--- src/rtl/mem_stage.sv ---
// Byte-serial load/store pipeline stage between EX/MEM and MEM/WB, little-endian.
// Optional macro MEM_ALIGN_CHECK_EN rejects misaligned halfword/word accesses with a misalign pulse.
module mem_stage #(
  parameter int ADDR_W = 32
) (
  input  logic              clk,
  input  logic              rst,
  input  logic [4:0]        wd_i,
  input  logic              wreg_i,
  input  logic [31:0]       wdata_i,
  input  logic [7:0]        aluop_i,
  input  logic [31:0]       mem_addr_i,
  output logic [4:0]        wd_o,
  output logic              wreg_o,
  output logic [31:0]       wdata_o,
  output logic              stall_req_o,
  output logic              mem_req_o,
  output logic              mem_we_o,
  output logic [ADDR_W-1:0] mem_addr_o,
  output logic [7:0]        mem_wdata_o,
  input  logic              mem_gnt_i,
  input  logic [7:0]        mem_rdata_i,
  output logic              misalign_o
);

  localparam logic [7:0] OP_LB  = 8'b1110_0000;
  localparam logic [7:0] OP_LH  = 8'b1110_0001;
  localparam logic [7:0] OP_LW  = 8'b1110_0011;
  localparam logic [7:0] OP_LBU = 8'b1110_0100;
  localparam logic [7:0] OP_LHU = 8'b1110_0101;
  localparam logic [7:0] OP_SB  = 8'b1110_1000;
  localparam logic [7:0] OP_SH  = 8'b1110_1001;
  localparam logic [7:0] OP_SW  = 8'b1110_1011;

  typedef enum logic [1:0] {IDLE, REQ, LAST, DONE} state_t;

  state_t      state;
  logic [1:0]  cnt;
  logic [1:0]  rd_idx;
  logic        rd_pend;
  logic [31:0] ld_buf;

  logic        is_load, is_store, is_signed, is_mem, misaligned;
  logic [1:0]  last_idx;
  logic [31:0] load_ext;

  // NOTE: every combinational output gets a default first so no path leaves it unassigned (no latch).
  always_comb begin
    is_load   = 1'b0;
    is_store  = 1'b0;
    is_signed = 1'b0;
    last_idx  = 2'd0;
    case (aluop_i)
      OP_LB:   begin is_load = 1'b1; is_signed = 1'b1; end
      OP_LBU:  is_load = 1'b1;
      OP_LH:   begin is_load = 1'b1; is_signed = 1'b1; last_idx = 2'd1; end
      OP_LHU:  begin is_load = 1'b1; last_idx = 2'd1; end
      OP_LW:   begin is_load = 1'b1; last_idx = 2'd3; end
      OP_SB:   is_store = 1'b1;
      OP_SH:   begin is_store = 1'b1; last_idx = 2'd1; end
      OP_SW:   begin is_store = 1'b1; last_idx = 2'd3; end
      default: ;
    endcase
    is_mem = is_load | is_store;
`ifdef MEM_ALIGN_CHECK_EN
    misaligned = ((last_idx == 2'd1) && mem_addr_i[0]) ||
                 ((last_idx == 2'd3) && (mem_addr_i[1:0] != 2'b00));
`else
    misaligned = 1'b0;
`endif
  end

  function automatic logic [ADDR_W-1:0] addr_at(input logic [1:0] k);
    return mem_addr_i[ADDR_W-1:0] + ADDR_W'(k);
  endfunction

  // NOTE: sequential state uses non-blocking assignments so every register sees pre-edge values.
  always_ff @(posedge clk or negedge rst) begin
    if (!rst) begin
      state       <= IDLE;
      cnt         <= 2'd0;
      rd_idx      <= 2'd0;
      rd_pend     <= 1'b0;
      ld_buf      <= 32'd0;
      mem_req_o   <= 1'b0;
      mem_we_o    <= 1'b0;
      mem_addr_o  <= '0;
      mem_wdata_o <= 8'd0;
    end else begin
      // A read byte arrives one cycle after its grant, independent of the request FSM.
      if (rd_pend) ld_buf[8*rd_idx +: 8] <= mem_rdata_i;
      rd_pend <= 1'b0;
      case (state)
        IDLE: begin
          if (is_mem && misaligned) begin
            state <= DONE;
          end else if (is_mem) begin
            state       <= REQ;
            cnt         <= 2'd0;
            mem_req_o   <= 1'b1;
            mem_we_o    <= is_store;
            mem_addr_o  <= addr_at(2'd0);
            mem_wdata_o <= wdata_i[7:0];
          end
        end
        REQ: begin
          if (mem_gnt_i) begin
            rd_pend <= ~mem_we_o;
            rd_idx  <= cnt;
            if (cnt != last_idx) begin
              cnt         <= cnt + 2'd1;
              mem_addr_o  <= addr_at(cnt + 2'd1);
              mem_wdata_o <= wdata_i[8*(cnt + 2'd1) +: 8];
            end else begin
              mem_req_o <= 1'b0;
              mem_we_o  <= 1'b0;
              state     <= mem_we_o ? DONE : LAST;
            end
          end
        end
        LAST:    state <= DONE;
        DONE:    state <= IDLE;
        default: state <= IDLE;
      endcase
    end
  end

`ifdef MEM_ALIGN_CHECK_EN
  always_ff @(posedge clk or negedge rst) begin
    if (!rst) misalign_o <= 1'b0;
    else      misalign_o <= (state == IDLE) && is_mem && misaligned;
  end
`else
  assign misalign_o = 1'b0;
`endif

  always_comb begin
    case (last_idx)
      2'd0:    load_ext = is_signed ? {{24{ld_buf[7]}}, ld_buf[7:0]}   : {24'd0, ld_buf[7:0]};
      2'd1:    load_ext = is_signed ? {{16{ld_buf[15]}}, ld_buf[15:0]} : {16'd0, ld_buf[15:0]};
      default: load_ext = ld_buf;
    endcase
  end

  // Writeback info is suppressed while stalled so WB never commits an instruction twice.
  always_comb begin
    wd_o        = wd_i;
    wreg_o      = wreg_i;
    wdata_o     = wdata_i;
    stall_req_o = 1'b0;
    case (state)
      IDLE: begin
        if (is_mem) begin
          stall_req_o = 1'b1;
          wd_o        = 5'd0;
          wreg_o      = 1'b0;
          wdata_o     = 32'd0;
        end
      end
      REQ, LAST: begin
        stall_req_o = 1'b1;
        wd_o        = 5'd0;
        wreg_o      = 1'b0;
        wdata_o     = 32'd0;
      end
      default: begin
        if (is_load && !misalign_o) begin
          wreg_o  = wreg_i && (wd_i != 5'd0);
          wdata_o = load_ext;
        end else begin
          wreg_o  = 1'b0;
          wdata_o = 32'd0;
        end
      end
    endcase
  end

endmodule
--- config.mk ---
export PLATFORM = asap7
export DESIGN_NAME = mem_stage
export DESIGN_NICKNAME = d
export VERILOG_FILES = /design/src/rtl/mem_stage.sv
export SDC_FILE = /design/constraint.sdc
export NUM_CORES = 1
export LEC_CHECK = 0
export BUFFER_PORTS_ARGS = -buffer_cell BUFx2_ASAP7_75t_R
export CAP_MARGIN = 20
export CORE_MARGIN = 1
export CORE_UTILIZATION = 40
export CORNER = TC
export DETAILED_ROUTE_END_ITERATION = 16
export PLACE_DENSITY = 0.71
export SYNTH_ARGS = -nofsm -noshare
export SYNTH_HDL_FRONTEND = slang
export SYNTH_SLANG_ARGS = --single-unit
--- constraint.sdc ---
# times in ps, capacitances in fF
create_clock -name clk -period 1220 [get_ports clk]
set_input_delay 61 -clock clk [delete_from_list [all_inputs] [get_ports clk]]
set_output_delay 61 -clock clk [all_outputs]
set_load 2 [all_outputs]
==> impl_metrics.csv, run 1 <==
group,metric,value,unit
pwr,power.leakage,65.8,nW
synthesis,yosys_most_used_dff,"DFFASRHQNx1",
job,maxCapViolCount,0,
floorplan,rows,52,
floorplan,die_area,261,um2
drt,firstDrtPassIters,4,
floorplan,initial_utilization,40.5,%
grt,grt_max_degree,50,
clock_tree,path_clk_slew,28,ps
timing,slew_viol_final,0,
place,dp_hpwl,1550,um
pwr,p_int,279,uW
synthesis,synthTopCellsByArea,"DFFASRHQNx1 38%, AO21x1 8.1%, OA21x2 6.4%",
place,port_buffers,169,
drt,wl_m4,264,um
timing,max_freq,2090,MHz
synthesis,yosys_warnings,1,
clock_tree,cts_hold_buf,0,
critical_path,cp_cell_sequence,"AND2x2, INVx1, AO211x2, AOI22x1, BUFx3, NAND2x2, OA21x2",
synthesis,async_flop_share,100,%
floorplan,io_pins,171,
pwr,sw_frac_of_total,39.7,%
floorplan,fp.dieW,16.1,um
layout,nets,898,
synthesis,synth_area_per_cell,0.135,um2
grt,grt_pass1_vias,6011,
layout,n_antenna_cell,0,
pwr,irDropWorstVdd,0.00120,V
drt,routed_wl,2030,um
synthesis,synth.top_cell.area_share,38.3,%
layout,layout_commonest_cell,"BUFx2",
drt,wl_m2,762,um
critical_path,critPathRequiredTime,1267,ps
pwr,p_total,462,uW
grt,gr-total-overflow,0,
clock_tree,cts_htree_levels,3,
floorplan,core-area,198,um2
worst_hold_path,hold_class,"primary input to flop",
timing,worst_slew_pin_slew,207,ps
drt,via_count,6686,
pwr,power.share.clock,10.4,%
grt,grt_pass1_wl,3090,um
pwr,power_switching,184,uW
critical_path,crit_type,"flop to flop",
timing,fin_setup_tns,0,ps
place,post-place-cells,901,
run_status,status,"complete, no violations",
timing,hold_slack,19.5,ps
place,placed_area,95.0,um2
timing,timing_hold_violations_final,0,
drt,route.m3.wl,903,um
critical_path,max_stage_delay,102,ps
clock_tree,cts_max_path_buffers,2,
layout,stdcell_area,96.6,um2
critical_path,startpoint_type,"flop",
drt,viasPerCell,7.29,
timing,setup_viol,0,
clock_tree,cts_tree,"built",
critical_path,crit_slowest_cell,"NAND2x2",
floorplan,die_h,16.1,um
layout,layout_common_cells,"171 x BUFx2, 81 x DFFASRHQNx1, 81 x TIEHIx1",
drt,ant_nets,0,
critical_path,endpoint_kind,"flop",
layout,drive_above_1_share,37.6,%
place,routabilityCongestion,0.605,
critical_path,cp_max_fo,41,
clock_tree,clock-sinks,81,
drt,first_iter_violations,187,
drt,top_layer_used,"M5",
clock_tree,cts-root-buf,"BUFx4",
clock_tree,clk_latency,64,ps
timing,finalCriticalPeriod,478,ps
critical_path,crit_arrival,525,ps
clock_tree,ctsResizeCount,0,
critical_path,rr_worst_depth,7,
synthesis,ys_types,42,
timing,post-route-period-util,39.1,%
drt,wl_per_cell,2.22,um
worst_hold_path,holdPathStages,2,
timing,worst_clock_skew,4.04,ps
pwr,p_comb_share,54.3,%
timing,rsz0062_at_grt,"no",
synthesis,yosysTopAreaCell,"DFFASRHQNx1",
pwr,sequentialPowerShare,35.3,%
timing,slew_headroom,35.3,%
pwr,power_density,4790,nW/um2
layout,area_delta_synth_final,20.6,%
synthesis,ys_ff_latch,81,
layout,final_cells,917,
clock_tree,postCtsSetupBuffers,0,
synthesis,seq_area_frac_synth,38.3,%
drt,drc,0,
synthesis,synth_area,80.1,um2
synthesis,syn_inst,591,
grt,track_usage,9.29,%
clock_tree,cts_buffers,9,
==> worst max-delay path, delay by kind of cell (launching register included) <==
kind / cells / cell delay [ps]
buffers and inverters: 2 / 79
DFF: 1 / 92
AOI/OAI and AO/OA: 3 / 100
and+or+nand+nor: 2 / 162
==> power groups by stage <==
stage	combinational [mW]	sequential, mW	clock (mW)
after floorplan	0.201	0.159	0
after CTS	0.252	0.163	0.0484
after detailed placement	0.252	0.166	0
final	0.251	0.163	0.0479
after global routing	0.264	0.166	0.0507
after global placement	0.249	0.165	0
==> area by class of cell <==
class                           instances  area, um2
Clock buffer                           12       1.27
Clock inverter                          4      0.321
Fill cell                            1087        101
Inverter                               67       2.96
Multi-Input combinational cell        395       42.2
Sequential cell                        81       30.7
Tap cell                              104       3.03
Tie cell                               82       3.59
Timing Repair Buffer                  172       12.6
==> per-layer routing <==
layer | global-route usage [%] | up-vias
M4 | 3.39 | 102
M6 | 0 | 0
M5 | 3.15 | 0
M3 | 16.8 | 548
M7 | 0 | -
M1 | - | 2409
M2 | 22.5 | 3627
==> per-stage QoR <==
step                worst slack, ps  util, %
finish                          742     48.8
global placement                763     48.0
CTS                             757     48.8
floorplan                       815        -
global route                    730     48.8
detailed placement              757     48.0
==> worst paths after layout <==
check | start | end | slack [ps]
min in group asynchronous | rst | ld_buf[1] | 20
max in group asynchronous | rst | ld_buf[7] | 1058
setup reg to reg | state[1] | mem_addr_o[30] | 742
hold / removal | mem_rdata_i[4] | ld_buf[12] | 20
setup / recovery | state[1] | mem_addr_o[30] | 742
hold reg to reg | mem_addr_o[10] | mem_addr_o[10] | 57
==> synthesized netlist by cell type (2+ instances only) <==
cell type and count:
AND2x2 20, AO32x2 10, AND4x1 19, OA21x2 50
BUFx6f 4, AOI21x1 18, XOR2x2 10, AND5x1 5
AND5x2 3, OR3x1 9, XNOR2x2 13, OR5x1 2
OR4x2 2, DFFASRHQNx1 81, AO211x2 2, OR4x1 3
BUFx2 31, AO32x1 14, NAND2x1 16, OAI21x1 20
BUFx12f 2, INVx1 66, XOR2x1 6, OR2x2 2
AO221x1 8, NAND2x2 2, AND3x1 42, BUFx3 8
AO21x1 74, NOR2x1 36, AOI211x1 2
==> registers in the layout, indices dropped and copies added, names as in the netlist <==
name / count
state: 2
cnt: 2
mem_wdata_o: 8
ld_buf: 32
rd_idx: 2
rd_pend: 1
mem_we_o: 1
mem_addr_o: 32
mem_req_o: 1
==> logic make-up after synthesis <==
| family | after synthesis | synth area share [%] |
|---|---|---|
| AO/OA/AOI/OAI | 203 | 27.1 |
| other | 2 | 0.109 |
| buffers and inverters | 113 | 8.90 |
| adder cells (fa/ha/maj) | 1 | 0.255 |
| XOR/XNOR | 29 | 5.92 |
| flip-flops | 81 | 38.3 |
| AND/OR/NAND/NOR | 162 | 19.4 |
Power figures use the tool's default switching activity.
==> inputs of run 2 (changes only) <==
--- a/config.mk
+++ b/config.mk
@@ -11,7 +11,7 @@
 export CORE_UTILIZATION = 40
 export CORNER = TC
 export DETAILED_ROUTE_END_ITERATION = 16
-export PLACE_DENSITY = 0.71
+export PLACE_DENSITY = 0.73
 export SYNTH_ARGS = -nofsm -noshare
 export SYNTH_HDL_FRONTEND = slang
 export SYNTH_SLANG_ARGS = --single-unit
==> constraint.sdc (replaced) <==
# times in ps, capacitances in fF
create_clock -name clk -period 433 [get_ports clk]
set_input_delay 21.65 -clock clk [delete_from_list [all_inputs] [get_ports clk]]
set_output_delay 21.65 -clock clk [all_outputs]
set_load 2 [all_outputs]
==> run 2 against run 1 <==
Effect of this change:
- total power rose to 2.9 times the previous value
- sequential power rose to 2.8 times the previous value
- clock-buffer cell count down 3
- first-iteration DRC count up 1.6%
- critical endpoint is now mem_addr_o[31]
- sequential share of layout area down 1.3 points
- worst hold slack worse by 19 ps
- register-to-register slack worse by 710 ps
- setup slack worse by 710 ps
- maximum frequency up 20%
==> impl_metrics.csv, run 2 (synthesized netlist as in run 1, its figures left out) <==
group,metric,value,unit
run_status,status,"complete, no violations",
timing,timing_hold_violations_final,0,
pwr,p_total,1.33,mW
drt,drc,0,
layout,nets,946,
floorplan,die_area,261,um2
layout,n_antenna_cell,0,
pwr,power_density,13200,nW/um2
layout,final_util,50.9,%
timing,worst_slew_pin_slew,212,ps
critical_path,endpoint_kind,"flop",
drt,viasPerCell,7.03,
clock_tree,path_clk_slew,31,ps
critical_path,crit_arrival,447,ps
grt,top_usage_layer,"M2",
grt,track_usage,9.51,%
floorplan,fp.dieW,16.1,um
critical_path,worst_r2r_endpoint,"mem_addr_o[31]",
critical_path,cp_cell_sequence,"AND2x2, INVx1, AO211x2, AOI22x1, NAND2x2, OA21x2",
clock_tree,cts_max_path_buffers,2,
timing,finalCriticalPeriod,396,ps
grt,grt_max_degree,46,
place,dp_hpwl,1540,um
timing,post-route-period-util,91.5,%
timing,setup_viol,0,
grt,grt_pass1_wl,3220,um
grt,gr-total-overflow,0,
floorplan,initial_utilization,40.5,%
critical_path,crit_family,"simple AND/OR/NAND/NOR gates",
floorplan,rows,52,
timing,worst_clock_skew,5.33,ps
drt,firstDrtPassIters,4,
clock_tree,cts_htree_levels,3,
timing,fin_setup_tns,0,ps
drt,wl_per_cell,2.13,um
drt,first_iter_violations,190,
critical_path,startpoint_type,"flop",
worst_hold_path,hold_class,"primary input to asynchronous set/reset pin",
place,port_buffers,169,
drt,routed_wl,2050,um
critical_path,crit_slowest_cell,"DFFASRHQNx1",
place,routabilityCongestion,0.587,
timing,rsz0062_at_grt,"no",
layout,drive_above_1_share,41.1,%
grt,m4_usage,3.24,%
timing,max_freq,2520,MHz
clock_tree,ctsResizeCount,0,
grt,use_m2,22.4,%
floorplan,die_h,16.1,um
pwr,irDropWorstVdd,0.00421,V
critical_path,crit_buf_inv,1,
critical_path,rr_startpoint,"state[1]",
floorplan,core-area,198,um2
grt,use_m3,18.0,%
grt,grt_pass1_vias,6239,
clock_tree,cts_hold_buf,36,
critical_path,max_stage_delay,92,ps
clock_tree,clk_latency,67,ps
clock_tree,cts-root-buf,"BUFx4",
clock_tree,postCtsSetupBuffers,0,
drt,ant_nets,0,
clock_tree,clock-sinks,81,
pwr,power.leakage,70.0,nW
layout,top_regs,"ld_buf (32), mem_addr_o (32), mem_wdata_o (8)",
layout,layout_common_cells,"210 x BUFx2, 81 x DFFASRHQNx1, 81 x TIEHIx1",
drt,via_count,6783,
layout,layout_commonest_cell,"BUFx2",
critical_path,critPathRequiredTime,483,ps
critical_path,crit_type,"flop to flop",
critical_path,worst-r2r-setup-slack,37,ps
layout,area_delta_synth_final,25.7,%
critical_path,cp_max_fo,41,
floorplan,io_pins,171,
job,maxCapViolCount,0,
timing,slew_headroom,33.7,%
timing,hold_slack,0.268,ps
critical_path,rr_worst_depth,6,
timing,slew_viol_final,0,
clock_tree,cts_tree,"built",
clock_tree,cts_buffers,9,
-- run 2: through the flow --
| stage | instances | setup WS [ps] | area, um2 |
|---|---|---|---|
| finish | 965 | 36.7 | 101 |
| global placement | 908 | 42.6 | 95.7 |
| global route | 965 | 20.6 | 101 |
| CTS | 960 | 38.1 | 100 |
| floorplan | 671 | 28.5 | 83.6 |
| detailed placement | 908 | 40.2 | 95.7 |
-- run 2: per-layer routing --
layer	wire, um	share of wire, %
M2	753	37
M5	89	4.3
M6	0	0
M3	952	46
M7	0	0
M4	258	13
-- run 2: worst max path at each step --
stage                   from              to  slack [ps]  depth (start not counted)
global route        state[1]  mem_addr_o[15]          21                          6
floorplan             cnt[1]  mem_addr_o[23]          28                         11
CTS                 state[1]  mem_addr_o[15]          38                          6
detailed placement  state[1]  mem_addr_o[30]          40                          6
finish              state[1]  mem_addr_o[31]          37                          6
global placement    state[1]  mem_addr_o[28]          43                          6
-- run 2: layout make-up --
class / instances / area [um2]
fillers: 1025 / 97.2
multi-input cells: 395 / 42.2
flip-flops and latches: 81 / 30.7
repair buffers: 220 / 16.2
tie cells: 82 / 3.59
well taps: 104 / 3.03
inverters: 67 / 2.96
clock inverters: 7 / 1.05
clock buffers: 9 / 0.919
-- run 2: power by group --
part,internal (mW),switching [mW]
Combinational,0.366,0.367
Sequential,0.375,0.0752
Clock,0.0498,0.0973
